This run uses the ASAP7 PDK with modified .lib files. The gates' delay, capacitance and power values were changed, so the results differ from those of the original ASAP7. The other PDK files (.lef, .gds, wire RC) are unchanged.

$ cat src/rtl/mmio_uart_tx_pkg.sv
// Shared defines for the memory-mapped UART transmitter: register map,
// STATUS bit positions, FSM encodings and the bus request bundle.
package mmio_uart_tx_pkg;

    // Register offsets, selected by addr[3:2]
    localparam logic [1:0] OFF_TXDATA  = 2'd0;
    localparam logic [1:0] OFF_STATUS  = 2'd1;
    localparam logic [1:0] OFF_DIVISOR = 2'd2;

    // STATUS register bit positions
    localparam int ST_BUSY    = 0;
    localparam int ST_FULL    = 1;
    localparam int ST_EMPTY   = 2;
    localparam int ST_OVF     = 3;
    localparam int ST_CNT_LSB = 4;
    localparam int ST_CNT_W   = 5;

    typedef enum logic [1:0] {
        S_IDLE  = 2'd0,
        S_START = 2'd1,
        S_DATA  = 2'd2,
        S_STOP  = 2'd3
    } tx_state_e;

    // One data-port access as seen by the peripheral
    typedef struct packed {
        logic        hit;
        logic [1:0]  off;
        logic [1:0]  we;
        logic [15:0] wdata;
    } bus_req_t;

    // A zero divisor behaves as one clock per bit
    function automatic logic [15:0] div_eff(input logic [15:0] d);
        return (d == 16'd0) ? 16'd1 : d;
    endfunction

endpackage

$ cat src/rtl/mmio_uart_tx_sync_fifo.sv
// Small synchronous circular-buffer FIFO with occupancy count.
// A pop is honoured only when non-empty; a push when full is accepted only
// if a pop happens on the same edge.
module sync_fifo #(
    parameter int WIDTH = 8,
    parameter int DEPTH = 4
) (
    input  logic                       clk,
    input  logic                       reset,
    input  logic                       push,
    input  logic                       pop,
    input  logic [WIDTH-1:0]           wdata,
    output logic [WIDTH-1:0]           rdata,
    output logic                       full,
    output logic                       empty,
    output logic [$clog2(DEPTH):0]     count
);

    localparam int AW = $clog2(DEPTH);
    localparam int CW = AW + 1;

    logic [WIDTH-1:0] mem [DEPTH];
    logic [AW-1:0]    wr_ptr, rd_ptr;
    logic [CW-1:0]    cnt;
    logic             do_push, do_pop;

    assign full    = (cnt == CW'(DEPTH));
    assign empty   = (cnt == '0);
    assign count   = cnt;
    assign rdata   = mem[rd_ptr];
    assign do_pop  = pop && !empty;
    assign do_push = push && (!full || do_pop);

    // Storage array; contents are don't-care while the count says empty
    always_ff @(posedge clk) begin
        if (do_push) mem[wr_ptr] <= wdata;
    end

    // Pointers wrap naturally because DEPTH is a power of two
    always_ff @(posedge clk or negedge reset) begin
        if (!reset) begin
            wr_ptr <= '0;
            rd_ptr <= '0;
            cnt    <= '0;
        end else begin
            if (do_push) wr_ptr <= wr_ptr + 1'b1;
            if (do_pop)  rd_ptr <= rd_ptr + 1'b1;
            case ({do_push, do_pop})
                2'b10:   cnt <= cnt + 1'b1;
                2'b01:   cnt <= cnt - 1'b1;
                default: cnt <= cnt;
            endcase
        end
    end

endmodule

$ cat src/rtl/mmio_uart_tx.sv
// Memory-mapped 8N1 UART transmitter on the core data port. Register reads
// come back one cycle later, matching the data memory, so the core's load
// mux can pick dout whenever hit_q is set.
module mmio_uart_tx
    import mmio_uart_tx_pkg::*;
#(
    parameter logic [31:0] BASE_ADDR  = 32'h0001_0000,
    parameter int          FIFO_DEPTH = 4,
    parameter logic [15:0] DIV_RESET  = 16'd868
) (
    input  logic        clk,
    input  logic        reset,
    input  logic [31:0] addr,
    input  logic [31:0] din,
    input  logic [3:0]  mem_we,
    output logic [31:0] dout,
    output logic        hit_q,
    output logic        txd,
    output logic        irq
);

    localparam int CW = $clog2(FIFO_DEPTH) + 1;

    bus_req_t   req;
    tx_state_e  state, state_d;
    logic [15:0] divisor, baud_cnt, cnt_d;
    logic [7:0]  shift, shift_d;
    logic [2:0]  bit_idx, idx_d;
    logic        bit_end, pop, ovf;
    logic        wr_tx, clr_ovf;
    logic [7:0]  fifo_rdata;
    logic        fifo_full, fifo_empty;
    logic [CW-1:0] fifo_count;
    logic [31:0] status_w, rd_data;
    logic        unused_bits;

    // Byte lanes above the divisor width and the word offset never matter here
    assign unused_bits = ^{din[31:16], addr[1:0], mem_we[3:2]};

    // Decode the current access into a compact request
    always_comb begin
        req       = '0;
        req.hit   = (addr[31:4] == BASE_ADDR[31:4]);
        req.off   = addr[3:2];
        req.we    = mem_we[1:0];
        req.wdata = din[15:0];
    end

    assign wr_tx   = req.hit && (req.off == OFF_TXDATA) && req.we[0];
    assign clr_ovf = req.hit && (req.off == OFF_STATUS) && req.we[0];

    sync_fifo #(
        .WIDTH (8),
        .DEPTH (FIFO_DEPTH)
    ) u_fifo (
        .clk   (clk),
        .reset (reset),
        .push  (wr_tx),
        .pop   (pop),
        .wdata (req.wdata[7:0]),
        .rdata (fifo_rdata),
        .full  (fifo_full),
        .empty (fifo_empty),
        .count (fifo_count)
    );

    // The divisor is sampled live, so a mid-frame write applies at the next
    // comparison; shrinking it below the running count lets the counter wrap.
    assign bit_end = (baud_cnt == div_eff(divisor) - 16'd1);
    assign irq     = fifo_empty && (state == S_IDLE);

    // Next-state and serial output; txd is decoded from state so reset
    // forces the line high without waiting for a clock edge.
    always_comb begin
        state_d = state;
        cnt_d   = baud_cnt;
        shift_d = shift;
        idx_d   = bit_idx;
        pop     = 1'b0;
        txd     = 1'b1;
        case (state)
            S_IDLE: begin
                if (!fifo_empty) begin
                    pop     = 1'b1;
                    shift_d = fifo_rdata;
                    cnt_d   = '0;
                    state_d = S_START;
                end
            end
            S_START: begin
                txd = 1'b0;
                if (bit_end) begin
                    cnt_d   = '0;
                    idx_d   = '0;
                    state_d = S_DATA;
                end else begin
                    cnt_d = baud_cnt + 16'd1;
                end
            end
            S_DATA: begin
                txd = shift[0];
                if (bit_end) begin
                    cnt_d   = '0;
                    shift_d = {1'b0, shift[7:1]};
                    idx_d   = bit_idx + 3'd1;
                    if (bit_idx == 3'd7) state_d = S_STOP;
                end else begin
                    cnt_d = baud_cnt + 16'd1;
                end
            end
            S_STOP: begin
                if (bit_end) begin
                    cnt_d   = '0;
                    state_d = S_IDLE;
                end else begin
                    cnt_d = baud_cnt + 16'd1;
                end
            end
            default: state_d = S_IDLE;
        endcase
    end

    // Transmitter state registers
    always_ff @(posedge clk or negedge reset) begin
        if (!reset) begin
            state    <= S_IDLE;
            baud_cnt <= '0;
            shift    <= '0;
            bit_idx  <= '0;
        end else begin
            state    <= state_d;
            baud_cnt <= cnt_d;
            shift    <= shift_d;
            bit_idx  <= idx_d;
        end
    end

    // STATUS snapshot and read mux for the current address
    always_comb begin
        status_w = '0;
        status_w[ST_BUSY]  = (state != S_IDLE);
        status_w[ST_FULL]  = fifo_full;
        status_w[ST_EMPTY] = fifo_empty;
        status_w[ST_OVF]   = ovf;
        status_w[ST_CNT_LSB +: ST_CNT_W] = ST_CNT_W'(fifo_count);
        case (req.off)
            OFF_STATUS:  rd_data = status_w;
            OFF_DIVISOR: rd_data = {16'h0, divisor};
            default:     rd_data = '0;
        endcase
    end

    // Control registers and the one-cycle registered read port
    always_ff @(posedge clk or negedge reset) begin
        if (!reset) begin
            divisor <= DIV_RESET;
            ovf     <= 1'b0;
            dout    <= '0;
            hit_q   <= 1'b0;
        end else begin
            if (req.hit && (req.off == OFF_DIVISOR)) begin
                if (req.we[0]) divisor[7:0]  <= req.wdata[7:0];
                if (req.we[1]) divisor[15:8] <= req.wdata[15:8];
            end
            if (wr_tx && fifo_full && !pop) ovf <= 1'b1;
            else if (clr_ovf)               ovf <= 1'b0;
            dout  <= req.hit ? rd_data : '0;
            hit_q <= req.hit;
        end
    end

endmodule

$ cat config.mk
export PLATFORM = asap7
export DESIGN_NAME = mmio_uart_tx
export DESIGN_NICKNAME = d
export VERILOG_FILES = /design/src/rtl/mmio_uart_tx_pkg.sv /design/src/rtl/mmio_uart_tx_sync_fifo.sv /design/src/rtl/mmio_uart_tx.sv
export SDC_FILE = /design/constraint.sdc
export NUM_CORES = 1
export LEC_CHECK = 0
export ABC_AREA = 1
export ABC_CLOCK_PERIOD_IN_PS = 651
export BUFFER_PORTS_ARGS = -buffer_cell BUFx2_ASAP7_75t_R
export CAP_MARGIN = 5
export CORE_AREA = 3 3 14.9 16.2
export CORNER = TC
export DETAILED_ROUTE_END_ITERATION = 16
export DIE_AREA = 0 0 17.9 19.2
export HOLD_SLACK_MARGIN = 6.0
export PLACE_DENSITY = 0.82
export SLEW_MARGIN = 10
export SYNTH_ARGS = -nofsm -noshare
export SYNTH_HDL_FRONTEND = slang
export SYNTH_SLANG_ARGS = --single-unit
export TC_NLDM_LIB_FILES = /design/modified/asap7sc7p5t_AO_RVT_TT_nldm_211120.lib /design/modified/asap7sc7p5t_INVBUF_RVT_TT_nldm_220122.lib /design/modified/asap7sc7p5t_OA_RVT_TT_nldm_211120.lib /design/modified/asap7sc7p5t_SIMPLE_RVT_TT_nldm_211120.lib /design/modified/asap7sc7p5t_SEQ_RVT_TT_nldm_220123.lib
$ cat constraint.sdc
# times in ps, capacitances in fF
create_clock -name clk -period 651 [get_ports clk]
set_input_delay 65.1 -clock clk [delete_from_list [all_inputs] [get_ports clk]]
set_output_delay 65.1 -clock clk [all_outputs]
set_load 5 [all_outputs]
$ cat asap7_excerpts/config.mk
# Some lines of asap7/config.mk
# A value set with ?= is a default, which the design's own settings replace.
export DONT_USE_CELLS          = *x1p*_ASAP7* *xp*_ASAP7*
export DONT_USE_CELLS          += SDF* ICG*
export IO_PLACER_H             ?= M4
export IO_PLACER_V             ?= M5
export MIN_ROUTING_LAYER       ?= M2
export MIN_CLK_ROUTING_LAYER   ?= M4
export MAX_ROUTING_LAYER       ?= M7
$ cat asap7_excerpts/tech.lef
# Some lines of asap7/lef/asap7_tech_1x_201209.lef
LAYER M2
  TYPE ROUTING ;
  DIRECTION HORIZONTAL ;
  WIDTH 0.018 ;
  PITCH 0.045 0.036 ;
END M2
LAYER M3
  TYPE ROUTING ;
  DIRECTION VERTICAL ;
  PITCH 0.036 ;
  WIDTH 0.018 ;
END M3
LAYER M4
  TYPE ROUTING ;
  DIRECTION HORIZONTAL ;
  PITCH 0.048 ;
  WIDTH 0.024 ;
END M4
LAYER M5
  TYPE ROUTING ;
  DIRECTION VERTICAL ;
  PITCH 0.048 ;
  WIDTH 0.024 ;
END M5
LAYER M6
  TYPE ROUTING ;
  DIRECTION HORIZONTAL ;
  PITCH 0.064 ;
  WIDTH 0.032 ;
END M6
LAYER M7
  TYPE ROUTING ;
  DIRECTION VERTICAL ;
  PITCH 0.064 ;
  WIDTH 0.032 ;
  TYPE ROUTING ;
  DIRECTION VERTICAL ;
END M7
# Some lines of asap7/lef/asap7sc7p5t_28_R_1x_220121a.lef
SITE asap7sc7p5t
  CLASS CORE ;
  SIZE 0.054 BY 0.270 ;
END asap7sc7p5t
$ cat asap7_excerpts/setRC.tcl
# Some lines of asap7/setRC.tcl
# Resistance in kohm and capacitance in fF, per um of wire. Final timing uses extracted values instead.
set_layer_rc -layer M2 -resistance 4.62311E-02 -capacitance 1.84542E-01
set_layer_rc -layer M3 -resistance 3.63251E-02 -capacitance 1.53955E-01
set_layer_rc -layer M4 -resistance 2.03083E-02 -capacitance 1.89434E-01
set_layer_rc -layer M5 -resistance 1.93005E-02 -capacitance 1.71593E-01
set_layer_rc -layer M6 -resistance 1.18619E-02 -capacitance 1.76146E-01
set_layer_rc -layer M7 -resistance 1.25311E-02 -capacitance 1.47030E-01
set_wire_rc -signal -resistance 3.23151E-02 -capacitance 1.73323E-01
set_wire_rc -clock -resistance 5.13971E-02 -capacitance 1.44549E-01
$ cat asap7_excerpts/modified/cells.lib
/* modified .lib (not the original values) */
/* Excerpt of the modified library that the flow read. It holds, for a selection of cell families,
   the type with the most total area after synthesis (run 1). Some cells of the worst setup path
   after synthesis (run 1) are included. Some of that path's arcs have their delay table, with only
   the index points near the path's slews and loads. Further tables are examples, with their first
   few index points only. All files have the units and conditions of the first. Everything else is
   left out. */
/* /design/modified/asap7sc7p5t_AO_RVT_TT_nldm_211120.lib (modified) */
library (asap7sc7p5t_AO_RVT_TT_nldm_211120) {
  delay_model : table_lookup;
  capacitive_load_unit (1,ff);
  leakage_power_unit : "1pW";
  time_unit : "1ps";
  voltage_unit : "1V";
  nom_voltage : 0.7;
  lu_table_template (delay_template_7x7_x1) {
    variable_1 : input_net_transition;
    variable_2 : total_output_net_capacitance;
  }
  power_lut_template (power_template_7x7_x1) {
    variable_1 : input_transition_time;
    variable_2 : total_output_net_capacitance;
  }
  cell (AOI21x1_ASAP7_75t_R) {
    area : 0.11664;
    leakage_power () {
      value : 110.454;
    }
    pin (Y) {
      direction : output;
      function : "(!A1 * !B) + (!A2 * !B)";
      timing () {
        related_pin : "A2";
        timing_sense : negative_unate;
        timing_type : combinational;
        cell_rise (delay_template_7x7_x1) {
          index_1 ("20, 40, 80");
          index_2 ("0.36, 0.72, 1.44");
          values ( \
            "11.721, 13.2693, 16.1395", \
            "14.7338, 16.6158, 20.0747", \
            "18.8418, 21.3589, 25.6773" \
          );
        }
      }
      internal_power () {
        related_pin : "B";
        when : "(!A1 * !A2)";
        rise_power (power_template_7x7_x1) {
          index_1 ("5, 10, 20");
          index_2 ("0.36, 0.72, 1.44");
          values ( \
            "0.152194, 0.154562, 0.157452", \
            "0.148747, 0.151693, 0.154357", \
            "0.14859, 0.148553, 0.149478" \
          );
        }
      }
    }
    pin (A1) {
      direction : input;
      capacitance : 1.3239;
    }
    pin (A2) {
      direction : input;
      capacitance : 1.14631;
    }
    pin (B) {
      direction : input;
      capacitance : 1.3499;
    }
  }
}
/* /design/modified/asap7sc7p5t_INVBUF_RVT_TT_nldm_220122.lib (modified) */
library (asap7sc7p5t_INVBUF_RVT_TT_nldm_211120) {
  lu_table_template (delay_template_7x7_x1) {
    variable_1 : input_net_transition;
    variable_2 : total_output_net_capacitance;
  }
  cell (BUFx2_ASAP7_75t_R) {
    area : 0.0729;
    leakage_power () {
      value : 195.089;
    }
    pin (Y) {
      direction : output;
      function : "A";
    }
    pin (A) {
      direction : input;
      capacitance : 0.550307;
    }
  }
  cell (BUFx6f_ASAP7_75t_R) {
    area : 0.1458;
    pin (Y) {
      direction : output;
      function : "A";
      timing () {
        related_pin : "A";
        timing_sense : positive_unate;
        timing_type : combinational;
        cell_rise (delay_template_7x7_x1) {
          index_1 ("40, 80, 160");
          index_2 ("5.76, 11.52, 23.04");
          values ( \
            "25.2874, 29.2747, 36.6954", \
            "31.7168, 35.7736, 43.2038", \
            "40.2707, 44.534, 51.989" \
          );
        }
      }
    }
    pin (A) {
      direction : input;
      capacitance : 1.23896;
    }
  }
  cell (INVx1_ASAP7_75t_R) {
    area : 0.04374;
    leakage_power () {
      value : 41.9502;
    }
    pin (Y) {
      direction : output;
      function : "!A";
      timing () {
        related_pin : "A";
        timing_sense : negative_unate;
        timing_type : combinational;
        cell_fall (delay_template_7x7_x1) {
          index_1 ("10, 20");
          index_2 ("1.44, 2.88, 5.76, 11.52");
          values ( \
            "8.02608, 11.7211, 19.0779, 33.7812", \
            "10.5657, 14.5373, 21.8806, 36.6552" \
          );
        }
      }
    }
    pin (A) {
      direction : input;
      capacitance : 0.663323;
    }
  }
}
/* /design/modified/asap7sc7p5t_OA_RVT_TT_nldm_211120.lib (modified) */
library (asap7sc7p5t_OA_RVT_TT_nldm_211120) {
  lu_table_template (delay_template_7x7_x1) {
    variable_1 : input_net_transition;
    variable_2 : total_output_net_capacitance;
  }
  cell (OA21x2_ASAP7_75t_R) {
    area : 0.10206;
    leakage_power () {
      value : 151.149;
    }
    pin (Y) {
      direction : output;
      function : "(A1 * B) + (A2 * B)";
      timing () {
        related_pin : "A1";
        timing_sense : positive_unate;
        timing_type : combinational;
        cell_rise (delay_template_7x7_x1) {
          index_1 ("5, 10");
          index_2 ("1.44, 2.88");
          values ( \
            "29.4489, 34.5978", \
            "31.5722, 36.7177" \
          );
        }
      }
    }
    pin (A1) {
      direction : input;
      capacitance : 0.521403;
    }
    pin (A2) {
      direction : input;
      capacitance : 0.549798;
    }
    pin (B) {
      direction : input;
      capacitance : 0.538295;
    }
  }
}
/* /design/modified/asap7sc7p5t_SIMPLE_RVT_TT_nldm_211120.lib (modified) */
library (asap7sc7p5t_SIMPLE_RVT_TT_nldm_211120) {
  lu_table_template (delay_template_7x7_x1) {
    variable_1 : input_net_transition;
    variable_2 : total_output_net_capacitance;
  }
  power_lut_template (power_template_7x7_x1) {
    variable_1 : input_transition_time;
    variable_2 : total_output_net_capacitance;
  }
  cell (AND2x2_ASAP7_75t_R) {
    area : 0.08748;
    leakage_power () {
      value : 202.211;
    }
    pin (Y) {
      direction : output;
      function : "(A * B)";
      timing () {
        related_pin : "B";
        timing_sense : positive_unate;
        timing_type : combinational;
        cell_rise (delay_template_7x7_x1) {
          index_1 ("20, 40");
          index_2 ("1.44, 2.88, 5.76");
          values ( \
            "32.7625, 37.6297, 46.1829", \
            "39.6924, 44.6786, 53.3302" \
          );
        }
      }
    }
    pin (A) {
      direction : input;
      capacitance : 0.492993;
    }
    pin (B) {
      direction : input;
      capacitance : 0.536848;
    }
  }
  cell (NAND2x1_ASAP7_75t_R) {
    area : 0.08748;
    leakage_power () {
      value : 83.0243;
    }
    pin (Y) {
      direction : output;
      function : "(!A) + (!B)";
    }
    pin (A) {
      direction : input;
      capacitance : 0.851557;
    }
    pin (B) {
      direction : input;
      capacitance : 0.851685;
    }
  }
  cell (NAND2x2_ASAP7_75t_R) {
    area : 0.1458;
    pin (Y) {
      direction : output;
      function : "(!A) + (!B)";
      timing () {
        related_pin : "A";
        timing_sense : negative_unate;
        timing_type : combinational;
        cell_rise (delay_template_7x7_x1) {
          index_1 ("20, 40, 80");
          index_2 ("2.88, 5.76");
          values ( \
            "19.9983, 26.2534", \
            "27.0532, 34.3321", \
            "37.109, 46.9155" \
          );
        }
      }
    }
    pin (A) {
      direction : input;
      capacitance : 1.65296;
    }
    pin (B) {
      direction : input;
      capacitance : 1.75399;
    }
  }
  cell (NOR2x1_ASAP7_75t_R) {
    area : 0.08748;
    leakage_power () {
      value : 104.22;
    }
    pin (Y) {
      direction : output;
      function : "(!A * !B)";
      internal_power () {
        related_pin : "B";
        rise_power (power_template_7x7_x1) {
          index_1 ("5, 10");
          index_2 ("0.72, 1.44, 2.88");
          values ( \
            "0.182465, 0.186041, 0.18861", \
            "0.17668, 0.182182, 0.183709" \
          );
        }
      }
    }
    pin (A) {
      direction : input;
      capacitance : 0.981333;
    }
    pin (B) {
      direction : input;
      capacitance : 0.996836;
    }
  }
  cell (NOR3x1_ASAP7_75t_R) {
    area : 0.16038;
    pin (Y) {
      direction : output;
      function : "(!A * !B * !C)";
      timing () {
        related_pin : "B";
        timing_sense : negative_unate;
        timing_type : combinational;
        cell_fall (delay_template_7x7_x1) {
          index_1 ("20, 40");
          index_2 ("1.44, 2.88, 5.76");
          values ( \
            "16.612, 21.0918, 29.8787", \
            "21.97, 27.5039, 36.4865" \
          );
        }
      }
    }
    pin (A) {
      direction : input;
      capacitance : 1.28952;
    }
    pin (B) {
      direction : input;
      capacitance : 1.25265;
    }
    pin (C) {
      direction : input;
      capacitance : 1.2105;
    }
  }
  cell (OR4x1_ASAP7_75t_R) {
    area : 0.10206;
    leakage_power () {
      value : 67.5084;
    }
    pin (Y) {
      direction : output;
      function : "(A) + (B) + (C) + (D)";
      timing () {
        related_pin : "A";
        timing_sense : positive_unate;
        timing_type : combinational;
        cell_rise (delay_template_7x7_x1) {
          index_1 ("5, 10, 20");
          index_2 ("0.72, 1.44");
          values ( \
            "10.6622, 13.0841", \
            "12.0012, 14.4117", \
            "14.304, 16.7158" \
          );
        }
      }
    }
    pin (A) {
      direction : input;
      capacitance : 0.590213;
    }
    pin (B) {
      direction : input;
      capacitance : 0.546336;
    }
    pin (C) {
      direction : input;
      capacitance : 0.542299;
    }
    pin (D) {
      direction : input;
      capacitance : 0.56156;
    }
  }
  cell (TIEHIx1_ASAP7_75t_R) {
    area : 0.04374;
    leakage_power () {
      value : 0.73654;
    }
    pin (H) {
      direction : output;
      function : "1";
    }
  }
  cell (XOR2x2_ASAP7_75t_R) {
    area : 0.16038;
    leakage_power () {
      value : 184.257;
    }
    pin (Y) {
      direction : output;
      function : "(A * !B) + (!A * B)";
      timing () {
        related_pin : "A";
        timing_sense : positive_unate;
        timing_type : combinational;
        when : "!B";
        cell_rise (delay_template_7x7_x1) {
          index_1 ("5, 10");
          index_2 ("1.44, 2.88, 5.76");
          values ( \
            "33.5961, 39.2939, 49.0588", \
            "35.3554, 41.0493, 50.8141" \
          );
        }
      }
    }
    pin (A) {
      direction : input;
      capacitance : 1.05896;
    }
    pin (B) {
      direction : input;
      capacitance : 1.11784;
    }
  }
}
/* /design/modified/asap7sc7p5t_SEQ_RVT_TT_nldm_220123.lib (modified) */
library (asap7sc7p5t_SEQ_RVT_TT_nldm_220123) {
  lu_table_template (delay_template_7x7) {
    variable_1 : input_net_transition;
    variable_2 : total_output_net_capacitance;
  }
  power_lut_template (passive_power_template_7x1) {
    variable_1 : input_transition_time;
  }
  cell (DFFASRHQNx1_ASAP7_75t_R) {
    area : 0.37908;
    leakage_power () {
      value : 302.983;
    }
    pin (QN) {
      direction : output;
      function : "IQN";
      timing () {
        related_pin : "CLK";
        timing_sense : non_unate;
        timing_type : rising_edge;
        cell_fall (delay_template_7x7) {
          index_1 ("5, 10, 20");
          index_2 ("2.88, 5.76");
          values ( \
            "96.119, 115.323", \
            "98.5919, 117.796", \
            "103.398, 122.605" \
          );
        }
      }
    }
    pin (CLK) {
      direction : input;
      capacitance : 0.541592;
      internal_power () {
        when : "(!D * !RESETN * !SETN * !QN)";
        rise_power (passive_power_template_7x1) {
          index_1 ("5, 10");
          values ( \
            "0.19492, 0.192799" \
          );
        }
      }
    }
    pin (D) {
      direction : input;
      capacitance : 0.657164;
    }
    pin (RESETN) {
      direction : input;
      capacitance : 0.865554;
    }
    pin (SETN) {
      direction : input;
      capacitance : 1.26296;
    }
    ff (IQN,IQNN) {
      clear : "!SETN";
      clocked_on : "CLK";
      next_state : "!D";
      preset : "!RESETN";
    }
  }
}
(results with the modified .lib)
# == Use of the excerpt's cells after synthesis (run 1) ==
# synth_cell_usage
cell_type,count,total_area_um2
DFFASRHQNx1,70,26.536
NOR2x1,121,10.585
AOI21x1,63,7.348
NOR3x1,27,4.330
INVx1,97,4.243
XOR2x2,19,3.047
NAND2x1,32,2.799
BUFx2,35,2.552
OR4x1,20,2.041
AND2x2,22,1.925
NAND2x2,8,1.166
OA21x2,10,1.021
BUFx6f,2,0.292
TIEHIx1,1,0.044
types not in the excerpt (17),148,21.097
all cells,675,89.025

# == Slew, load and delay along the worst setup path after synthesis (run 1) ==
# No wires, ideal clock.
# synth_launch
path_kind,reg2reg
launch_clk_at_ps,0.0
# synth_arcs
cell_type,pins,edge_in_out,input_transition_ps,fanout,load_fF,cell_delay_ps,out_arrival_ps
DFFASRHQNx1,CLK->QN,rise->fall,0.0,4,4.21,102.5,102.5
NAND2x2,A->Y,fall->rise,66.7,3,4.32,38.2,140.8
NOR2x2,A->Y,rise->fall,41.6,3,3.58,21.8,162.6
NAND2x2,A->Y,fall->rise,22.7,4,5.62,27.0,189.6
NOR2x2,B->Y,rise->fall,35.5,4,4.85,21.1,210.7
NOR3x1,A->Y,fall->rise,24.3,4,3.63,24.3,235.1
AND2x2,B->Y,rise->rise,37.8,1,1.00,37.4,272.5
NOR2x1,B->Y,rise->fall,14.7,1,0.85,9.9,282.4
NAND2x1,B->Y,fall->rise,12.3,2,1.74,16.3,298.7
NOR3x1,B->Y,rise->fall,23.8,2,2.91,22.4,321.1
AOI21x1,A1->Y,fall->rise,28.4,7,4.39,28.5,349.6
BUFx6f,A->Y,rise->rise,43.3,10,7.33,26.9,376.5
INVx1,A->Y,rise->fall,14.9,3,3.44,14.5,391.0
AOI21x1,A2->Y,fall->rise,20.2,1,0.66,13.0,404.1
# synth_path_end
t_arrival_ps,404.1
required_ps,610.2
path_slack_ps,206.1

(results with the modified .lib)
==> results of run 1 <==
-- kinds of logic (layout without fill, tap and decap cells) --
group	count (synthesis)	count (layout)	synth area share [%]
AOI/OAI and AO/OA	144	144	17.20
xor gates and xnor gates	25	25	4.504
DFF	102	102	40.29
and+or+nand+nor	267	267	29.89
buffers and inverters	135	192	8.025
other	2	86	0.09826
-- power groups by stage --
stage / clock (uW) / sequential [uW] / combinational, uW
after floorplan: 0 / 109 / 9.00
after global placement: 0 / 109 / 17.7
after detailed placement: 0 / 109 / 17.9
after CTS: 123 / 105 / 18.7
after global routing: 128 / 105 / 20.3
final: 122 / 105 / 19.2
-- stage by stage --
stage               hold WS [ps]  utilization [%]  area (sq um)  std cells  total power, uW
floorplan                  26.97                -         92.70        759            117.9
global placement           72.50            63.80         97.79        888            126.6
detailed placement         73.69            63.80         97.79        888            126.8
CTS                        12.59            65.86         100.9        912            246.6
global route               8.816            65.86         100.9        912            252.8
finish                     8.639            65.86         100.9        912            245.5
-- synthesized netlist by cell type (8+ instances only) --
| library cell | count | share of area (%) |
|---|---|---|
| NOR2x1 | 121 | 12 |
| INVx1 | 97 | 4.8 |
| DFFASRHQNx1 | 70 | 30 |
| AOI21x1 | 63 | 8.3 |
| AO21x1 | 54 | 5.3 |
| BUFx2 | 35 | 2.9 |
| DFFHQNx1 | 32 | 10 |
| NAND2x1 | 32 | 3.1 |
| NOR3x1 | 27 | 4.9 |
| AND2x2 | 22 | 2.2 |
| OR4x1 | 20 | 2.3 |
| XOR2x2 | 19 | 3.4 |
| OR3x1 | 17 | 1.7 |
| OA21x2 | 10 | 1.1 |
| AO32x1 | 8 | 1.0 |
| NAND2x2 | 8 | 1.3 |
-- cell type report --
type | instances | area (sq um) | share of cell area, %
flip-flops and latches | 102 | 35.87 | 35.53
clock buffers | 10 | 1.239 | 1.228
tie cells | 86 | 3.762 | 3.727
multi-input cells | 436 | 45.93 | 45.50
repair buffers | 78 | 5.715 | 5.662
clock inverters | 6 | 1.327 | 1.314
inverters | 98 | 4.301 | 4.261
well taps | 96 | 2.799 | 2.773
-- metal layers --
metal	track usage, %	vias to the layer above
M1	-	2337
M2	11.39	3158
M3	13.85	303
M4	2.464	69
M5	2.117	0
M6	0	0
M7	0	-
-- critical path, stage by stage (launching register included) --
cell	delay, ps
DFFASRHQNx1	125
NAND2x2	45
NOR2x1	20
NAND2x1	24
NOR2x2	23
NOR3x1	27
AND2x2	40
NOR2x1	11
NAND2x1	17
NOR3x1	23
AOI21x1	61
OA21x2	60
-- registers in the layout, summed over array words and instances (netlist names) --
| name | cells |
|---|---|
| u_fifo.mem | 32 |
| baud_cnt | 16 |
| divisor | 16 |
| dout | 16 |
| shift | 8 |
| bit_idx | 3 |
| u_fifo.count | 3 |
| state | 2 |
| u_fifo.rd_ptr | 2 |
| u_fifo.wr_ptr | 2 |
| hit_q | 1 |
| ovf | 1 |
-- placed cells by master (no fill, tap or decap), drive strengths merged --
cell / count
INV: 101
OR5: 1
AO22: 2
AO31: 1
XNOR2: 6
AO32: 8
DFFHQN: 32
TIEHI: 70
OAI21: 4
CKINVDC: 3
AO21: 54
NOR2: 127
OR3: 17
NAND2: 40
BUF: 88
NOR3: 27
OR2: 5
XOR2: 19
AND3: 6
AOI22: 1
AND2: 22
OA21: 10
TIELO: 16
DFFASRHQN: 70
OR4: 20
AOI21: 63
AOI211: 1
NAND3: 2
-- worst paths after layout --
path                                         end              from  slack (ps)
worst max-delay path                 baud_cnt[9]        divisor[9]         139
min in group clk                u_fifo.mem[0][7]            din[7]          12
worst max register to register       baud_cnt[9]        divisor[9]         139
worst min register to register  u_fifo.mem[0][7]  u_fifo.mem[0][7]          71
max in group asynchronous             divisor[2]             reset         509
worst min-delay path                    dout[14]             reset           9
==> impl_metrics.json, run 1 <==
{
  "cp_max_fo": 16,
  "clockRootBuffer": "BUFx4",
  "ant_nets": 0,
  "p_per_area_mw_per_mm2": 2432,
  "overflow": 0,
  "cts_hold_buf": 8,
  "cp-start-kind": "flip-flop",
  "clkSlewWorstSetupHoldPaths_ps": 34,
  "grt_max_degree": 42,
  "slew_headroom_pct": 27.42,
  "grt_pass1_wl_microns": 2791,
  "die_area_sq_um": 343.7,
  "die_y_microns": 19.20,
  "num_vias": 5867,
  "final_nets": 881,
  "m2Wirelength_microns": 533,
  "clock_path_buffers": 2,
  "cts_buffers": 9,
  "internal_power_uw": 150.7,
  "reg2reg_depth": 11,
  "portBuffers": 68,
  "fillerInstances": 768,
  "seqPwrFrac_pct": 42.7,
  "fin_tns_setup_ps": 0,
  "vias_per_cell": 6.433,
  "pre_cts_ws_ps": 144.3,
  "cts_tree": "done",
  "diodes": 0,
  "p_switching_uw": 94.74,
  "postSynth.asyncResetShare_pct": 68.63,
  "drt-total-wl_microns": 1722,
  "synth-warning-count": 1,
  "skew_ps": 7.424,
  "insertion_delay_ps": 66,
  "gp_congestion": 0.5538,
  "syn_inst": 675,
  "drive_above_1_share_pct": 21.08,
  "worst_pin_slew_ps": 232.2,
  "power_frac_clock_pct": 49.5,
  "worst_slack_ps": 138.6,
  "critical_path_arrival_ps": 551,
  "cts_setup_buffers": 0,
  "drt_iter0_markers": 93,
  "status": "finished, final reports clean",
  "min_period_ps": 512.4,
  "wl_per_cell_microns": 1.888,
  "grt_pass1_vias": 5759,
  "start_util_pct": 58.09,
  "drtPass1Iterations": 3,
  "synth_ff_type": "DFFASRHQNx1",
  "highest_layer": "M5",
  "m3WireLength_microns": 926,
  "dr_wl_m4_microns": 168,
  "area_growth_pct": 13.38,
  "switching_share_pct": 38.59,
  "clkSinkCount": 102,
  "post-route-drc-count": 0,
  "crit_path_end_kind": "flip-flop",
  "h-tree-depth": 3,
  "cts_resized": 0,
  "rows": 48,
  "finalSetupViolCount": 0,
  "period_share_pct": 78.71,
  "ios": 105,
  "slew_violations": 0,
  "share_comb_of_total_power_pct": 7.8,
  "hp-class": "in2async",
  "ir_drop_v": 0.001331,
  "cap_violations": 0,
  "gr-usage-all-layers_pct": 6.173,
  "finalHoldViolCount": 0,
  "fmaxAchievable_ghz": 1.952,
  "core_region_area_sq_um": 153.3,
  "leakagePower_uw": 0.08501,
  "syn_area_sq_um": 89.03,
  "synth.distinct_cells": 31,
  "fp.dieW_microns": 17.90,
  "synth.avg_cell_area_sq_um": 0.1319,
  "required_ps": 690,
  "ys_seq_area_share_pct": 40.29,
  "rsz0062_at_grt": "no",
  "critPathKind": "reg2reg",
  "ys_seq_elements": 102,
  "dpl.hpwl_microns": 1400
}
(Power assumes the default switching activity.)
==> run 2: changes to the inputs <==
Settings changed: ABC_CLOCK_PERIOD_IN_PS 651 to 510, CORE_AREA 3 3 14.9 16.2 to 3 3 15 16.3, DIE_AREA 0 0 17.9 19.2 to 0 0 18 19.3, PLACE_DENSITY 0.82 to 0.81.
Clock period 651 ps to 510 ps, I/O delays scaled along.
(results with the modified .lib)
==> run 2 against run 1 <==
  * Count of clock-buffer cells in the layout up 1
  * Non-clock buffer count up 36
  * Critical endpoint is now shift[0]
  * Largest cell class unchanged
  * Largest power group unchanged
  * Sequential power up 28%
  * Cell count up 3.9%
==> impl_metrics.json, run 2 (synthesis results as in run 1) <==
{
  "critPathMaxStageDelay_ps": 115,
  "cts_tree": "done",
  "fin_area_sq_um": 104.2,
  "p_per_area_mw_per_mm2": 3022,
  "p_switching_uw": 117.7,
  "place_inst": 904,
  "start_util_pct": 57.56,
  "top_register": "u_fifo.mem",
  "largest_register_ffs": 32,
  "drtPass1Iterations": 4,
  "slew_headroom_pct": 28.13,
  "r2r_setup_slack_ps": 45,
  "diodes": 0,
  "switching_share_pct": 37.37,
  "clkSinkCount": 102,
  "ant_nets": 0,
  "power_frac_clock_pct": 49.1,
  "ir_drop_v": 0.001820,
  "crit_path_end_kind": "flip-flop",
  "post-route-drc-count": 0,
  "fp.dieW_microns": 18,
  "finalHoldViolCount": 0,
  "reg2reg_depth": 14,
  "finalSetupViolCount": 0,
  "core_region_area_sq_um": 154.7,
  "grt_max_degree": 43,
  "skew_ps": 6.648,
  "rows": 48,
  "share_comb_of_total_power_pct": 8.5,
  "crit_top_cell": "NOR2x1",
  "internal_power_uw": 197.1,
  "final_common_cell": "NOR2x1",
  "cp.buffers_inverters": 1,
  "seqPwrFrac_pct": 42.4,
  "overflow": 0,
  "vias_per_cell": 6.420,
  "insertion_delay_ps": 66,
  "rsz0062_at_grt": "no",
  "cpLargestDelayFamily": "simple AND/OR/NAND/NOR gates",
  "dpl.hpwl_microns": 1424,
  "wl_per_cell_microns": 1.878,
  "area_growth_pct": 17.05,
  "r2r_start": "divisor[8]",
  "clockRootBuffer": "BUFx4",
  "worst_pin_slew_ps": 230.0,
  "die_y_microns": 19.30,
  "fmaxAchievable_ghz": 2.152,
  "crit_path_top_delay_cell": "DFFASRHQNx1",
  "final_nets": 917,
  "grt_pass1_vias": 5917,
  "fillerInstances": 776,
  "critical_path_arrival_ps": 506,
  "h-tree-depth": 3,
  "drt-total-wl_microns": 1780,
  "grt_pass1_wl_microns": 2851,
  "clkSlewWorstSetupHoldPaths_ps": 33,
  "mostFrequentLayoutCells": "NOR2x1, INVx1, BUFx2",
  "die_area_sq_um": 347.4,
  "num_vias": 6086,
  "gp_congestion": 0.5753,
  "final_util_pct": 67.37,
  "drt_iter0_markers": 134,
  "cts_resized": 0,
  "portBuffers": 68,
  "final_cell_count_no_fill": 948,
  "period_share_pct": 91.12,
  "r2r-end": "shift[0]",
  "drive_above_1_share_pct": 24.41,
  "status": "finished, final reports clean",
  "cts_buffers": 9,
  "fin_tns_setup_ps": 0,
  "ios": 105,
  "required_ps": 551,
  "placed_cell_area_sq_um": 99.19,
  "gr-usage-all-layers_pct": 6.266,
  "slew_violations": 0,
  "hp-class": "in2async",
  "cap_violations": 0,
  "path_cells": "NAND2x2 > OR2x2 > NOR2x2 > AOI21x1 > NAND2x2 > NOR2x2 > NOR3x1 > NOR2x1 > INVx1 > NAND2x1 > NOR2x1 > AOI21x1 > NOR2x1 > NOR2x1",
  "cp-start-kind": "flip-flop",
  "leakagePower_uw": 0.09263,
  "min_period_ps": 464.7,
  "critPathKind": "reg2reg",
  "cp_max_fo": 8,
  "clock_path_buffers": 2
}
## run 2: changes by cell type in the layout (fill, tap and decap cells not counted), sizes merged
cell	before	now
BUF	88	125
CKINVDC	3	4
INV	101	99
## run 2: power groups by stage
stage / clock (uW) / combinational, uW / sequential (uW)
after floorplan: 0 / 11.5 / 139
after detailed placement: 0 / 22.8 / 139
after global placement: 0 / 22.5 / 139
final: 155 / 26.7 / 134
after CTS: 155 / 25.9 / 134
after global routing: 163 / 28.3 / 134
## run 2: metrics by stage
stage / worst slack (ps) / hold slack [ps] / total power [uW]
2_1_floorplan: 65.11 / 12.87 / 150.5
4_1_cts: 20.88 / 8.477 / 314.3
3_3_place_gp: 32.40 / 69.92 / 161.6
5_1_grt: 27.85 / 6.715 / 324.7
3_5_place_dp: 22.36 / 70.44 / 161.8
6_report: 45.31 / 5.361 / 314.9
## run 2: per-layer routing
| layer | up-vias | GRT usage [%] | routed length, microns |
|---|---|---|---|
| M1 | 2409 | - | - |
| M2 | 3260 | 11.66 | 549 |
| M3 | 326 | 14.11 | 949 |
| M4 | 91 | 1.577 | 142 |
| M5 | 0 | 2.914 | 139 |
| M6 | 0 | 0 | 0 |
| M7 | - | 0 | 0 |
## run 2: layout make-up
cell class	count	area, sq um	share of cell area, %
Sequential cell	102	35.87	34.42
Multi-Input combinational cell	436	45.93	44.07
Clock inverter	5	1.443	1.385
Inverter	98	4.301	4.128
Tap cell	96	2.799	2.686
Timing Repair Buffer	114	8.719	8.367
Tie cell	86	3.762	3.610
Clock buffer	11	1.385	1.329
## run 2: worst max-delay path by stage
stage	start	endpoint	cells past startpoint	slack, ps
2_1_floorplan	divisor[4]	baud_cnt[0]	13	65
3_3_place_gp	divisor[8]	baud_cnt[5]	11	32
3_5_place_dp	divisor[8]	baud_cnt[7]	11	22
4_1_cts	divisor[8]	baud_cnt[7]	11	21
5_1_grt	divisor[8]	shift[3]	15	28
6_report	divisor[8]	shift[0]	14	45
## run 2: timing repair
action,4_1_cts,5_1_grt
endpoints found under the setup margin,0,7
hold buffers,25,1
hold endpoints to repair,72,1
setup buffers,0,2
==> run 3: changes to the inputs <==
Settings changed: SETUP_SLACK_MARGIN from default to 50.0.
(results with the modified .lib)
==> run 3 against run 2 <==
  * Core utilization up 0.96 points
  * Largest power group unchanged
  * Global-route usage about the same
  * Design area up 1.4%
  * Die area unchanged
  * Largest cell class unchanged
  * Flip-flop and latch count unchanged
  * Setup slack better by 20 ps
  * Combinational power about the same
  * Clock skew up 0.22 ps
==> impl_metrics.json, run 3 (synthesis results as in run 1) <==
{
  "fillerInstances": 761,
  "clock_path_buffers": 2,
  "mostFrequentLayoutCells": "NOR2x1, INVx1, BUFx2",
  "finalHoldViolCount": 0,
  "diodes": 0,
  "rsz0062_at_grt": "no",
  "gr-usage-all-layers_pct": 6.311,
  "post-route-drc-count": 0,
  "finalSetupViolCount": 0,
  "cap_violations": 0,
  "insertion_delay_ps": 66,
  "ios": 105,
  "pre_cts_ws_ps": 22.36,
  "worst_pin_slew_ps": 227.7,
  "cp.buffers_inverters": 2,
  "cp-start-kind": "flip-flop",
  "m2Wirelength_microns": 553,
  "drt-total-wl_microns": 1815,
  "final_nets": 931,
  "critPathKind": "reg2reg",
  "ir_drop_v": 0.001799,
  "top_register": "u_fifo.mem",
  "fin_tns_setup_ps": 0,
  "min_period_ps": 444.7,
  "clkSinkCount": 102,
  "num_vias": 6163,
  "die_area_sq_um": 347.4,
  "portBuffers": 68,
  "final_common_cell": "NOR2x1",
  "crit_path_top_delay_cell": "DFFASRHQNx1",
  "critPathMaxStageDelay_ps": 104,
  "cp_max_fo": 8,
  "die_y_microns": 19.30,
  "clkSlewWorstSetupHoldPaths_ps": 33,
  "clockRootBuffer": "BUFx4",
  "leakagePower_uw": 0.09682,
  "dr_wl_m4_microns": 152,
  "regArea_sq_um": 35.87,
  "ant_nets": 0,
  "cpLargestDelayFamily": "simple AND/OR/NAND/NOR gates",
  "h-tree-depth": 3,
  "grt_pass1_vias": 5953,
  "grt_max_degree": 43,
  "hp-class": "in2async",
  "p_per_area_mw_per_mm2": 2979,
  "wl_per_cell_microns": 1.887,
  "period_share_pct": 87.20,
  "area_growth_pct": 18.72,
  "gp_congestion": 0.5753,
  "largest_register_ffs": 32,
  "core_region_area_sq_um": 154.7,
  "fmaxAchievable_ghz": 2.249,
  "overflow": 0,
  "worst_slack_ps": 65.30,
  "slew_violations": 0,
  "cts_tree": "done",
  "drive_above_1_share_pct": 25.87,
  "multiInputGateArea_sq_um": 46.19,
  "grt_pass1_wl_microns": 2870,
  "slew_headroom_pct": 28.85,
  "status": "finished, final reports clean",
  "drtPass1Iterations": 4,
  "fp.dieW_microns": 18,
  "dpl.hpwl_microns": 1424,
  "drt_iter0_markers": 138,
  "rows": 48,
  "critical_path_arrival_ps": 485,
  "start_util_pct": 57.56,
  "cts_buffers": 9,
  "crit_path_end_kind": "flip-flop",
  "vias_per_cell": 6.406,
  "m3WireLength_microns": 974,
  "required_ps": 550,
  "skew_ps": 6.870,
  "path_cells": "NAND2x2 > NOR2x2 > INVx2 > NOR2x1 > AOI21x1 > BUFx3 > NAND2x1 > NOR2x1 > NOR2x1 > NOR2x1 > NAND2x1 > NOR3x1 > NAND2x2 > NOR2x2 > NAND2x1 > NAND2x1"
}
[run 3: cell count changes in the layout (fill, tap and decap cells not counted), sizes merged]
cell,previous run,this run
BUF,125,139
[run 3: per-layer routing]
| layer | part of all wire, % | global-route usage, % | up-vias |
|---|---|---|---|
| M1 | - | - | 2435 |
| M2 | 30 | 11.70 | 3296 |
| M3 | 54 | 14.29 | 341 |
| M4 | 8.4 | 1.566 | 91 |
| M5 | 7.5 | 2.902 | 0 |
| M6 | 0 | 0 | 0 |
| M7 | 0 | 0 | - |
[run 3: worst reg2reg max path, stage delays in order (launching register included)]
cell	delay (ps)
DFFASRHQNx1	104
NAND2x2	28
NOR2x2	18
INVx2	18
NOR2x1	22
AOI21x1	31
BUFx3	27
NAND2x1	10
NOR2x1	12
NOR2x1	11
NOR2x1	11
NAND2x1	15
NOR3x1	24
NAND2x2	21
NOR2x2	32
NAND2x1	17
NAND2x1	17
[run 3: repair_timing]
action / in CTS / in global routing
hold buffers: 25 / 1
cloned: 0 / 0
resized for setup: 0 / 2
setup buffers: 7 / 9
hold endpoints to repair: 72 / 1
pin swaps: 1 / 5
endpoints found under the setup margin: 23 / 11
[run 3: final timing paths]
check	from	end	slack [ps]	cells after the start
min in group clk	addr[11]	hit_q	9	4
setup / recovery	divisor[0]	bit_idx[0]	65	16
setup reg to reg	divisor[0]	bit_idx[0]	65	16
hold / removal	reset	baud_cnt[15]	5	2
hold reg to reg	u_fifo.mem[0][2]	u_fifo.mem[0][2]	72	1
max in group asynchronous	reset	divisor[2]	366	2
[run 3: area by class of cell]
cell class | instances | area share (%)
clock buffers | 11 | 1.311
clock inverters | 5 | 1.366
inverters | 98 | 4.070
multi-input cells | 436 | 43.70
flip-flops and latches | 102 | 33.94
well taps | 96 | 2.649
tie cells | 86 | 3.559
repair buffers | 128 | 9.408
[run 3: power breakdown]
part           switching (uW)  internal [uW]
clock network            99.2           55.3
logic                    18.4           8.19
registers          0.00000349            134
[run 3: per-stage QoR]
stage	std cells	hold slack, ps	utilization [%]	cell area, sq um	total power [uW]
global placement	904	69.92	64.13	99.19	161.6
global route	962	7.245	68.34	105.7	324.7
floorplan	759	12.87	-	92.70	150.5
CTS	952	8.477	67.57	104.5	314.3
finish	962	5.006	68.34	105.7	314.8
detailed placement	904	70.44	64.13	99.19	161.8
